`src/rtl/float_norm_round.sv`:
```
// Normalise/round/pack stage for the single-precision adder.
// Three register stages with a global stall; ROUND_EN selects RNE or truncation.
module float_norm_round #(
    parameter bit ROUND_EN = 1'b1
) (
    input  logic        clk,
    input  logic        rst,
    input  logic        in_valid,
    output logic        in_ready,
    input  logic        in_sign,
    input  logic [7:0]  in_exp,
    input  logic [27:0] in_man,
    output logic        out_valid,
    input  logic        out_ready,
    output logic [31:0] out_res
);

    logic stall;
    assign stall    = out_valid & ~out_ready;
    assign in_ready = ~stall;

    // ---------------- S1: capture / classify ----------------
    logic        s1_valid;
    logic        s1_sign;
    logic [7:0]  s1_exp;
    logic [27:0] s1_man;
    logic        s1_zero;
    logic [4:0]  s1_lz;
    logic [4:0]  lz_c;
    logic        lz_found;

    always_comb begin
        lz_c     = 5'd0;
        lz_found = 1'b0;
        for (int i = 26; i >= 0; i--) begin
            if (!lz_found) begin
                if (in_man[i]) lz_found = 1'b1;
                else           lz_c     = lz_c + 5'd1;
            end
        end
    end

    // NOTE: clocked state uses non-blocking assignments so every stage samples
    // the previous stage's pre-edge value, independent of block ordering.
    always_ff @(posedge clk) begin
        if (rst) s1_valid <= 1'b0;
        else if (!stall) s1_valid <= in_valid;
    end

    // NOTE: datapath registers carry no reset; the valid bits alone decide
    // whether their contents mean anything.
    always_ff @(posedge clk) begin
        if (!stall) begin
            s1_sign <= in_sign;
            s1_exp  <= in_exp;
            s1_man  <= in_man;
            s1_zero <= (in_man == 28'd0);
            s1_lz   <= lz_c;
        end
    end

    // ---------------- S2: normalise ----------------
    logic               s2_valid;
    logic               s2_sign;
    logic               s2_zero;
    logic [26:0]        s2_man;
    logic signed [9:0]  s2_e;
    logic [26:0]        norm_man;
    logic signed [9:0]  norm_e;

    always_comb begin
        norm_man = s1_man[26:0];
        norm_e   = $signed({2'b00, s1_exp});
        if (s1_man[27]) begin
            // Right shift keeps the dropped bit alive in the sticky position.
            norm_man = {s1_man[27:2], s1_man[1] | s1_man[0]};
            norm_e   = $signed({2'b00, s1_exp}) + 10'sd1;
        end else if (!s1_man[26]) begin
            norm_man = s1_man[26:0] << s1_lz;
            norm_e   = $signed({2'b00, s1_exp}) - $signed({5'b00000, s1_lz});
        end
    end

    always_ff @(posedge clk) begin
        if (rst) s2_valid <= 1'b0;
        else if (!stall) s2_valid <= s1_valid;
    end

    always_ff @(posedge clk) begin
        if (!stall) begin
            s2_sign <= s1_sign;
            s2_zero <= s1_zero;
            s2_man  <= norm_man;
            s2_e    <= norm_e;
        end
    end

    // ---------------- S3: round / pack ----------------
    logic               round_up;
    logic [23:0]        frac_sum;
    logic signed [9:0]  e_rnd;
    logic [31:0]        res_c;

    always_comb begin
        round_up = ROUND_EN & s2_man[2] & (s2_man[1] | s2_man[0] | s2_man[3]);
        frac_sum = {1'b0, s2_man[25:3]} + {23'd0, round_up};
        e_rnd    = frac_sum[23] ? s2_e + 10'sd1 : s2_e;
        if (s2_zero)
            res_c = 32'h0000_0000;
        else if (e_rnd <= 10'sd0)
            res_c = {s2_sign, 31'h0};
        else if (e_rnd >= 10'sd255)
            res_c = {s2_sign, 8'hFF, 23'h0};
        else
            res_c = {s2_sign, e_rnd[7:0], frac_sum[22:0]};
    end

    always_ff @(posedge clk) begin
        if (rst) begin
            out_valid <= 1'b0;
            out_res   <= 32'h0;
        end else if (!stall) begin
            out_valid <= s2_valid;
            out_res   <= res_c;
        end
    end

endmodule
```
`config.mk`:
```
export PLATFORM = asap7
export DESIGN_NAME = float_norm_round
export DESIGN_NICKNAME = d
export VERILOG_FILES = /design/src/rtl/float_norm_round.sv
export SDC_FILE = /design/constraint.sdc
export NUM_CORES = 1
export LEC_CHECK = 0
export ABC_AREA = 1
export BUFFER_PORTS_ARGS = -buffer_cell BUFx3_ASAP7_75t_R
export CORE_MARGIN = 1.5
export CORE_UTILIZATION = 41
export CORNER = BC
export CTS_BUF_LIST = BUFx16f_ASAP7_75t_R
export DETAILED_ROUTE_END_ITERATION = 16
export GPL_TIMING_DRIVEN = 0
export PLACE_DENSITY = 0.66
export SETUP_SLACK_MARGIN = 30.0
export SYNTH_ARGS = -nofsm -noshare
export SYNTH_HDL_FRONTEND = slang
export SYNTH_SLANG_ARGS = --single-unit
```
`constraint.sdc`:
```
# times in ps, capacitances in fF
create_clock -name clk -period 271 [get_ports clk]
set_input_delay 67.75 -clock clk [delete_from_list [all_inputs] [get_ports clk]]
set_output_delay 67.75 -clock clk [all_outputs]
set_load 0.5 [all_outputs]
```
After elaboration in Yosys (flattened, before gate mapping)
Index checks and enable logic that the tools add are counted.
- word-level logic and storage cells: 166
- memory bits (writable): 0
- memory bits (read-only): 0
- memories kept: 0
- output and inout bits: 34
- latch bits: 0
- register bits after elaboration: 116
- $lt $le $gt $ge: 2
- add/sub/neg operators: 30
- bitwise operators: 7
- multiply operators: 0
- multiplexer cells: 112
- reductions and logical operators: 1
- eq/ne operators: 0
- divide/modulo/power cells: 0
- shift operators: 1
- operators with widths (cell ; number):
    5-bit two-way mux ; 52
    5-bit by 1-bit adder with 5-bit output (second input constant) ; 26
    31-bit two-way mux ; 2
    1-bit two-way mux ; 52
    26-bit two-way mux ; 2
    32-bit two-way mux ; 1
    10-bit two-way mux ; 3
    28-bit logical NOT ; 1
    27-bit by 5-bit << shifter with 26-bit output ; 1
    23-bit by 1-bit adder with 24-bit output ; 1
    10-bit by 2-bit adder with 10-bit output (second input constant) ; 1
    10-bit by 9-bit greater-or-equal comparator with 1-bit output (second input constant) ; 1
    10-bit by 1-bit <= comparator with 1-bit output (second input constant) ; 1
    8-bit by 1-bit adder with 9-bit output (second input constant) ; 1
    8-bit by 5-bit subtractor with 9-bit output ; 1
    1-bit OR ; 3
    1-bit bitwise AND ; 2
    1-bit inverter ; 2

Longest topological paths before layout
Gate-level depths: netlist of the first run.
- word-level depth: 79
- mapped depth: 15
- mapped depth without buffers: 13

Worst setup path after synthesis of the first run
No wires, ideal clock.
- kind: register to register
- start: register s1_lz[0]
- end: register s2_e[6]
- period minus slack after synthesis: 291.3 ps
- setup time: 15.2 ps
- data arrival time: 276.2 ps
- data required time: 255.8 ps
- cell stages (with the launch flop): 14
- slack: -20.3 ps
- path through: DFFHQNx1 -> BUFx2 -> BUFx2 -> NOR2x1 -> FAx1 -> INVx1 -> FAx1 -> INVx1 -> FAx1 -> AND3x1 -> NOR2x1 -> AO21x1 -> XNOR2x2 -> AO21x1
- cells in the longest elaborated chain, start to end: 3
- RTL lines (what ; line ; source):
    from (decl) ; 28 ; logic [4:0] s1_lz;
    from (signal assigned) ; 58 ; s1_lz <= lz_c;
    8-bit by 5-bit subtractor with 9-bit output ; 80 ; norm_e = $signed({2'b00, s1_exp}) - $signed({5'b00000, s1_lz});
    10-bit two-way mux ; 78 ; end else if (!s1_man[26]) begin
    10-bit two-way mux ; 74 ; if (s1_man[27]) begin
    to (signal assigned) ; 94 ; s2_e <= norm_e;
    to (decl) ; 67 ; logic signed [9:0] s2_e;
No other way between the ends.
A chain may end at the register's enable or synchronous reset.

Final worst setup path of the first run
- start: register s2_man[17]
- end: register out_res[1]
- cells in the longest elaborated chain, start to end: 6
- elaborated cells on any way between the ends: 7
- those cells by class: add/sub (1); order compare (2); mux (4)
- RTL lines (what ; line ; source):
    from (decl) ; 66 ; logic [26:0] s2_man;
    from (signal assigned) ; 93 ; s2_man <= norm_man;
    23-bit by 1-bit adder with 24-bit output * ; 106 ; frac_sum = {1'b0, s2_man[25:3]} + {23'd0, round_up};
    10-bit two-way mux * ; 107 ; e_rnd = frac_sum[23] ? s2_e + 10'sd1 : s2_e;
    10-bit by 9-bit greater-or-equal comparator with 1-bit output ; 112 ; else if (e_rnd >= 10'sd255)
    31-bit two-way mux ; 112 ;
    31-bit two-way mux * ; 110 ; else if (e_rnd <= 10'sd0)
    32-bit two-way mux * ; 108 ; if (s2_zero)
    to (signal assigned) ; 124 ; out_res <= res_c;
    to (decl) ; 15 ; output logic [31:0] out_res
Every way passes the cells marked *; elsewhere a longest branch is shown, timed or not.

==> results.py, run 1 <==
metrics = {
    "status": {
        "status": "complete, but fails checks",
        "violations": "setup timing",
    },
    "die": {
        "row_count": 62,
        "io_pins": 75,
        "fp.dieArea_um2": 402,
        "die_w_um": 20.1,
        "core_um2": 285,
        "die_h_um": 20.1,
        "initial_utilization_pct": 41.9,
    },
    "synthesis": {
        "yosys.cell_count.top_type": "AO21x1",
        "yosysWarnings": 1,
        "synth_area_leaders": "DFFHQNx1, AO21x1, NOR2x1",
        "synth.top_cells.by_count": "AO21x1, INVx1, NOR2x1, DFFHQNx1, NAND2x1",
        "postSynthCellCount": 1041,
        "syn_avg_cell_area_um2": 0.115,
        "synth-simple-area-share_pct": 26.5,
        "ys_ff_latch": 116,
        "async_flop_share_pct": 0,
        "synth_compound_area_share_pct": 31.8,
        "synth_cell_types": 36,
        "synth-adder-area-share_pct": 0.513,
        "synth_xor_area_share_pct": 3.77,
        "synth_top_area_share_pct": 28.4,
        "synth_seq_area_share_pct": 28.4,
        "syn_nets": 1085,
        "yosys.area.top_type": "DFFHQNx1",
        "ys.flop_type": "DFFHQNx1",
        "synth_area_um2": 119,
        "synth_comb_area_leader": "compound AO/OA/AOI/OAI gates",
    },
    "global_route": {
        "grt_util_all_layers_pct": 9.32,
        "grt_max_degree": 17,
        "grt_pass1_vias": 8706,
        "grt_pass1_wl_mm": 4.75,
        "grt.overflow.total": 0,
    },
    "sta": {
        "rsz0062_at_grt": "true",
        "setup_viol": 5,
        "fin_crit_sh_pct": 100,
        "slew_violations": 0,
        "whs_ps": 31.6,
        "finalSetupTns_ps": -2.04,
        "tightestPinTransition_ps": 66.1,
        "finalCriticalPeriod_ps": 272,
        "hold_viol": 0,
        "fmax_ghz": 3.68,
        "layout_setup_ws_ps": -0.596,
        "slew_headroom_pct": 79.3,
        "clock_skew_ps": 6.20,
    },
    "worst_hold_path": {
        "hp-class": "in2reg",
    },
    "routing": {
        "wl_mm": 3.10,
        "wl_per_cell_um": 2.33,
        "vias": 9530,
        "first_iter_violations": 223,
        "via_per_inst": 7.18,
        "drtPass1Iterations": 4,
        "ant_nets": 0,
        "drc": 0,
    },
    "worst_setup_path": {
        "crit_arrival_ps": 311,
        "path_class": "reg2reg",
        "crit_path_start_kind": "register",
        "cp.required_ps": 311,
        "crit_path_end_kind": "register",
        "crit_fanout": 7,
    },
    "placed_design": {
        "port_buffers": 73,
        "dpl.hpwl_mm": 2.37,
        "gp_congestion": 0.631,
        "place_area_um2": 129,
    },
    "clock_network": {
        "numCtsBuffers": 17,
        "clock_tree.root_cell": "BUFx16f",
        "clkSinkCount": 116,
        "clockBufferDepth": 2,
        "path_clk_slew_ps": 10,
        "hold_buffers": 0,
        "h-tree-depth": 4,
        "clock_latency_ps": 49,
        "cts_tree": "done",
    },
    "final_layout": {
        "fin_area_um2": 144,
        "nNetsFinal": 1234,
        "area_growth_pct": 20.3,
        "final_core_utilization_pct": 50.4,
        "drive_above_1_share_pct": 33.2,
        "antenna_cells": 0,
    },
    "pwr": {
        "p_per_area_nw_per_um2": 17800,
        "p_leak_nw": 91.7,
        "ir_drop_uv": 8290,
    },
    "run": {
        "maxCapViolCount": 0,
    },
}
==> metal layers <==
metal  vias to the layer above  wire [µm]  global-route usage (%)  part of all wire [%]
M7                           -          0                       0                     0
M6                           0          0                       0                     0
M5                           2        107                    2.58                   3.5
M4                          76        329                    3.08                    11
M3                         549       1490                    18.7                    48
M2                        5156       1170                    20.9                    38
M1                        3747          -                       -                     -
==> path summary, 6_finish.rpt <==
check | from | slack [ps] | cells after the start | endpoint
worst max-delay path | s2_man[17] | -0.6 | 14 | out_res[1]
worst min-delay path | in_man[21] | 32 | 2 | s1_man[21]
worst max register to register | s2_man[17] | -0.6 | 14 | out_res[1]
worst min register to register | s2_e[8] | 37 | 1 | s2_e[8]
==> worst max-delay path: stages, from the launching register on <==
cell	delay [ps]
DFFHQNx2	45
NOR2x1	16
NAND2x2	13
NOR2x2	12
NAND2x2	20
INVx4	13
NAND2x2	19
NOR2x1	13
AOI21x1	16
NAND3x1	10
OAI21x1	20
NOR2x2	20
BUFx6f	22
NAND2x2	11
AOI21x1	7
==> report_power, final <==
group	total, mW	switching (mW)	leakage, nW	internal, mW
Sequential	0.811	0.0669	18.2	0.744
Combinational	0.736	0.371	66.6	0.364
Clock	1.01	0.355	6.85	0.660
Total	2.56	0.793	91.7	1.77
==> cells in the final DEF (no fill, tap or decap), drive strengths merged, types with 5 or more instances in the layout <==
master	count
NOR3	6
AND3	29
AOI22	7
OR4	5
XNOR2	5
BUF	212
AO21	177
INV	152
AOI21	63
AND2	53
AO221	9
NAND2	82
XOR2	23
OAI22	14
DFFHQN	116
NAND3	15
OA21	39
OA211	15
OAI21	26
NOR2	128
==> flip-flops by register name, indices dropped and copies added, names as in the netlist <==
register	count
s2_sign	1
s1_man	28
s1_sign	1
s2_zero	1
s2_valid	1
s2_e	10
s1_lz	5
out_res	32
out_valid	1
s1_valid	1
s1_exp	8
s1_zero	1
s2_man	26
==> cell type report <==
type | instances | area [µm²]
repair buffers | 130 | 12.0
plain buffers | 63 | 5.39
flip-flops and latches | 116 | 33.9
multi-input cells | 723 | 75.4
inverters | 139 | 6.17
well taps | 124 | 3.62
fillers | 1544 | 141
clock buffers | 19 | 6.09
clock inverters | 13 | 0.962
==> timing repair <==
| action | 4_1_cts | 5_1_grt |
|---|---|---|
| endpoints found under the hold margin | 0 | 0 |
| pin swaps | 36 | 11 |
| endpoints found under the setup margin | 49 | 47 |
| setup buffers | 48 | 7 |
| cloned | 2 | 0 |
| gates resized for setup | 40 | 10 |
==> cell families (layout without fill, tap and decap cells) <==
kind of cell	after synthesis	after routing
flip-flops	116	116
adder cells (fa/ha/maj)	3	3
buffers and inverters	202	364
XOR/XNOR	28	28
AO/OA/AOI/OAI	363	363
AND/OR/NAND/NOR	329	329
==> through the flow <==
stage	setup WS (ps)	power (mW)	std cells
floorplan	-4.84	1.36	1041
global placement	-25.6	1.48	1238
detailed placement	-29.0	1.49	1238
CTS	-0.834	2.55	1320
global route	-11.9	2.62	1327
finish	-0.596	2.56	1327
(Power assumes the default switching activity.)
==> run 2, diff against run 1 <==
--- a/config.mk
+++ b/config.mk
@@ -8,13 +8,14 @@
 export ABC_AREA = 1
 export BUFFER_PORTS_ARGS = -buffer_cell BUFx3_ASAP7_75t_R
 export CORE_MARGIN = 1.5
-export CORE_UTILIZATION = 41
+export CORE_UTILIZATION = 40
 export CORNER = BC
 export CTS_BUF_LIST = BUFx16f_ASAP7_75t_R
 export DETAILED_ROUTE_END_ITERATION = 16
 export GPL_TIMING_DRIVEN = 0
-export PLACE_DENSITY = 0.66
+export PLACE_DENSITY = 0.65
 export SETUP_SLACK_MARGIN = 30.0
+export SKIP_LAST_GASP = 1
 export SYNTH_ARGS = -nofsm -noshare
 export SYNTH_HDL_FRONTEND = slang
 export SYNTH_SLANG_ARGS = --single-unit
==> results.py, run 2 (synthesis gave the netlist of run 1 again) <==
metrics = {
    "sta": {
        "setup_viol": 32,
        "whs_ps": 24.6,
        "slew_violations": 0,
        "fmax_ghz": 3.56,
        "slew_headroom_pct": 78.7,
        "rsz0062_at_grt": "true",
        "finalCriticalPeriod_ps": 281,
        "clock_skew_ps": 17.0,
        "hold_viol": 0,
        "layout_setup_ws_ps": -9.64,
        "finalSetupTns_ps": -214,
        "fin_crit_sh_pct": 104,
        "tightestPinTransition_ps": 68.1,
    },
    "die": {
        "initial_utilization_pct": 40.7,
        "die_w_um": 20.3,
        "fp.dieArea_um2": 411,
        "die_h_um": 20.3,
        "io_pins": 75,
        "core_um2": 293,
        "row_count": 63,
    },
    "final_layout": {
        "antenna_cells": 0,
        "regMostFlops": "out_res",
        "drive_above_1_share_pct": 33.3,
        "largest_register_ffs": 32,
        "final_common_cell": "AO21x1",
        "final_core_utilization_pct": 49.2,
        "nNetsFinal": 1230,
        "area_growth_pct": 20.8,
        "final_cell_mix": "AO21x1, INVx1, NOR2x1",
        "reg_top3": "out_res (32), s1_man (28), s2_man (26)",
    },
    "global_route": {
        "grt_util_all_layers_pct": 8.70,
        "grt_max_degree": 17,
        "grt_pass1_vias": 8288,
        "grt.overflow.total": 0,
        "grt_pass1_wl_mm": 4.50,
    },
    "worst_setup_path": {
        "slowest_stage": "DFFHQNx2",
        "slowest_delay_ps": 44,
        "cp.required_ps": 309,
        "crit_arrival_ps": 318,
        "crit_path_cell_trace": "NOR2x1 -> NAND2x1 -> NOR2x2 -> NAND2x2 -> INVx4 -> NAND2x2 -> NOR2x1 -> AOI21x1 -> NAND3x1 -> OAI21x1 -> NOR2x2 -> BUFx6f -> NAND3x1 -> AOI21x1",
        "crit_path_start_kind": "register",
        "crit_path_end_kind": "register",
        "path_class": "reg2reg",
        "crit_fanout": 7,
    },
    "clock_network": {
        "cts_tree": "done",
        "clkSinkCount": 116,
        "numCtsBuffers": 17,
        "clock_latency_ps": 57,
        "path_clk_slew_ps": 10,
        "h-tree-depth": 4,
        "clockBufferDepth": 2,
        "clock_tree.root_cell": "BUFx16f",
    },
    "routing": {
        "drc": 0,
        "wl_per_cell_um": 2.24,
        "wl_mm": 2.97,
        "ant_nets": 0,
        "first_iter_violations": 154,
        "via_per_inst": 7.07,
        "vias": 9368,
        "drtPass1Iterations": 4,
    },
    "pwr": {
        "p_leak_nw": 92.5,
        "total_power_mw": 2.57,
        "ir_drop_uv": 8640,
        "p_per_area_nw_per_um2": 17800,
    },
    "status": {
        "violations": "setup timing",
        "status": "complete, but fails checks",
    },
    "worst_hold_path": {
        "hp-class": "in2reg",
    },
    "placed_design": {
        "dpl.hpwl_mm": 2.33,
        "gp_congestion": 0.605,
        "port_buffers": 73,
    },
    "run": {
        "maxCapViolCount": 0,
    },
}
==> run 2: changes by cell type in the layout (fill, tap and decap cells not counted), moves of 2 or more <==
cell      change
NOR2x2        +2
NAND2x1       -7
DFFHQNx2      -2
BUFx3         -8
BUFx6f        +3
NAND2x2       +7
INVx3         -2
NOR2x1        -2
DFFHQNx1      +2
INVx2         +3
INVx5         -2
==> run 2: layer usage <==
metal	track usage [%]	routed length [µm]	up-vias
M6	0	0	0
M7	0	0	-
M2	20.6	1210	5050
M3	17.6	1430	532
M1	-	-	3740
M5	1.43	42	0
M4	2.47	290	46
==> run 2: layout make-up <==
| type | instances | area (µm²) |
|---|---|---|
| fill | 1530 | 149 |
| multi-input combinational | 723 | 75.8 |
| sequential | 116 | 33.9 |
| timing repair buffer | 126 | 11.8 |
| clock buffer | 20 | 6.42 |
| inverter | 139 | 6.20 |
| buffer | 63 | 5.51 |
| tap | 126 | 3.67 |
| clock inverter | 12 | 0.685 |
==> run 2: path summary, 6_finish.rpt <==
check | start | to | slack (ps) | cells past startpoint
max | s2_man[18] | out_res[19] | -10 | 14
min | in_man[14] | s1_man[14] | 25 | 2
max reg2reg | s2_man[18] | out_res[19] | -10 | 14
min reg2reg | s2_e[8] | s2_e[8] | 37 | 1
==> run 2: report_power, final <==
group | internal, mW | switching [mW] | total, mW | leakage, nW
registers | 0.743 | 0.0662 | 0.810 | 18.2
logic | 0.368 | 0.370 | 0.738 | 67.5
clock network | 0.689 | 0.331 | 1.02 | 6.90
total | 1.80 | 0.768 | 2.57 | 92.5
==> run 2: metrics by stage <==
stage               cells  setup slack (ps)  instance area, µm²
floorplan            1041             -4.84                 119
global placement     1240             -27.0                 130
detailed placement   1240             -27.5                 130
CTS                  1311            -0.460                 141
global route         1325             -14.1                 144
finish               1325             -9.64                 144
==> run 2: timing repair <==
action / in CTS / in global routing
endpoints found under the hold margin: 0 / 0
cloned: 2 / 0
gates resized for setup: 30 / 31
endpoints found under the setup margin: 47 / 56
hold buffers: 0 / 0
pin swaps: 26 / 26
setup buffers: 37 / 14
==> run 2: worst max-delay path: cells and delay by family, from the launching register on <==
family                 cells  cell delay (ps)
and+or+nand+nor            9              135
buffers and inverters      2               32
AOI/OAI and AO/OA          3               42
DFF                        1               44
==> run 3, diff against run 2 <==
--- a/config.mk
+++ b/config.mk
@@ -19,3 +19,4 @@
 export SYNTH_ARGS = -nofsm -noshare
 export SYNTH_HDL_FRONTEND = slang
 export SYNTH_SLANG_ARGS = --single-unit
+export TNS_END_PERCENT = 5
==> results.py, run 3 (synthesis gave the netlist of run 1 again) <==
metrics = {
    "final_layout": {
        "final_common_cell": "AO21x1",
        "drive_above_1_share_pct": 31.8,
        "largest_register_ffs": 32,
        "post_layout_nonfiller_instances": 1323,
        "reg_top3": "out_res (32), s1_man (28), s2_man (26)",
        "final_cell_mix": "AO21x1, INVx1, NOR2x1",
        "antenna_cells": 0,
        "regMostFlops": "out_res",
        "nFillCells": 1530,
        "nNetsFinal": 1228,
        "area_growth_pct": 19.6,
    },
    "worst_setup_path": {
        "crit_path_start_kind": "register",
        "cp.required_ps": 310,
        "crit_arrival_ps": 318,
        "reg2reg_from": "s1_lz[0]",
        "crit_path_end_kind": "register",
        "path_class": "reg2reg",
        "crit_start": "s1_lz[0]",
        "crit_fanout": 5,
    },
    "status": {
        "violations": "setup timing",
        "status": "complete, but fails checks",
    },
    "sta": {
        "layout_setup_ws_ps": -8.46,
        "finalCriticalPeriod_ps": 279,
        "clock_skew_ps": 14.2,
        "tightestPinTransition_ps": 66.5,
        "whs_ps": 27.0,
        "rsz0062_at_grt": "true",
        "setup_viol": 36,
        "hold_viol": 0,
        "slew_violations": 0,
        "fmax_ghz": 3.58,
        "slew_headroom_pct": 79.2,
        "finalSetupTns_ps": -165,
        "fin_crit_sh_pct": 103,
    },
    "run": {
        "maxCapViolCount": 0,
    },
    "placed_design": {
        "gp_congestion": 0.596,
        "port_buffers": 73,
        "place_inst": 1240,
        "dpl.hpwl_mm": 2.32,
    },
    "routing": {
        "wl_mm": 2.97,
        "via_per_inst": 7.00,
        "drc": 0,
        "ant_nets": 0,
        "first_iter_violations": 209,
        "wl_per_cell_um": 2.24,
        "drtPass1Iterations": 4,
        "vias": 9255,
    },
    "pwr": {
        "p_per_area_nw_per_um2": 18200,
        "ir_drop_uv": 8360,
        "p_leak_nw": 89.9,
        "total_power_mw": 2.59,
    },
    "die": {
        "fp.dieArea_um2": 411,
        "die_h_um": 20.3,
        "io_pins": 75,
        "core_um2": 293,
        "die_w_um": 20.3,
        "row_count": 63,
        "initial_utilization_pct": 40.7,
    },
    "clock_network": {
        "clock_tree.root_cell": "BUFx16f",
        "clkSinkCount": 116,
        "h-tree-depth": 4,
        "cts_tree": "done",
        "numCtsBuffers": 17,
        "clockBufferDepth": 2,
        "clock_latency_ps": 55,
        "hold_buffers": 0,
        "path_clk_slew_ps": 10,
    },
    "global_route": {
        "grt_util_all_layers_pct": 8.67,
        "grt_max_degree": 17,
        "grt_pass1_wl_mm": 4.48,
        "grt_pass1_vias": 8309,
        "grt.overflow.total": 0,
    },
    "worst_hold_path": {
        "min_from": "in_man[12]",
        "hp-class": "in2reg",
    },
}
## run 3: per-layer routing
metal  share of wire (%)  track usage, %  wire (µm)
M2                    41            20.6       1220
M3                    48            17.3       1430
M4                   9.4            2.54        280
M5                   1.4            1.57         41
M6                     0               0          0
M7                     0               0          0
## run 3: repair_timing
item	4_1_cts	5_1_grt
pin swaps	15	16
setup endpoints to repair	49	61
endpoints found under the hold margin	0	0
setup buffers	33	15
gates cloned	2	1
gates resized for setup	16	5
## run 3: critical path, stage by stage, from the launching register on
cell	delay [ps]
DFFHQNx1	42
BUFx6f	17
BUFx12f	14
NOR2x2	10
FAx1	19
INVx1	14
FAx1	22
INVx1	15
FAx1	23
AND3x1	24
NOR2x1	10
AO21x1	18
XNOR2x2	20
AO21x1	13
## run 3: final cells by class
class | count | area (µm²) | share of cell area, %
tap | 126 | 3.67 | 2.58
inverter | 139 | 6.15 | 4.31
sequential | 116 | 33.9 | 23.8
multi-input combinational | 723 | 74.9 | 52.5
clock inverter | 12 | 1.27 | 0.889
clock buffer | 20 | 6.42 | 4.50
timing repair buffer | 124 | 11.2 | 7.86
buffer | 63 | 5.10 | 3.58
## run 3: final timing paths
kind	endpoint	slack (ps)	depth (start not counted)
setup / recovery	s2_e[6]	-8	13
hold / removal	s1_man[12]	27	2
setup reg to reg	s2_e[6]	-8	13
hold reg to reg	s2_e[8]	37	1
## run 3: power breakdown
part,switching [mW],total [mW],internal (mW),leakage (nW)
clock network,0.366,1.07,0.703,7.32
logic,0.361,0.714,0.354,64.4
registers,0.0664,0.809,0.743,18.2
total,0.793,2.59,1.80,89.9
## run 3: stage by stage
stage | utilization (%) | setup WS, ps | instance area, µm²
after global placement | 44.2 | -31.0 | 129
after global routing | 48.7 | -18.6 | 143
after CTS | 48.0 | -1.89 | 141
after detailed placement | 44.2 | -33.0 | 129
after floorplan | - | -5.74 | 119
final | 48.7 | -8.46 | 143
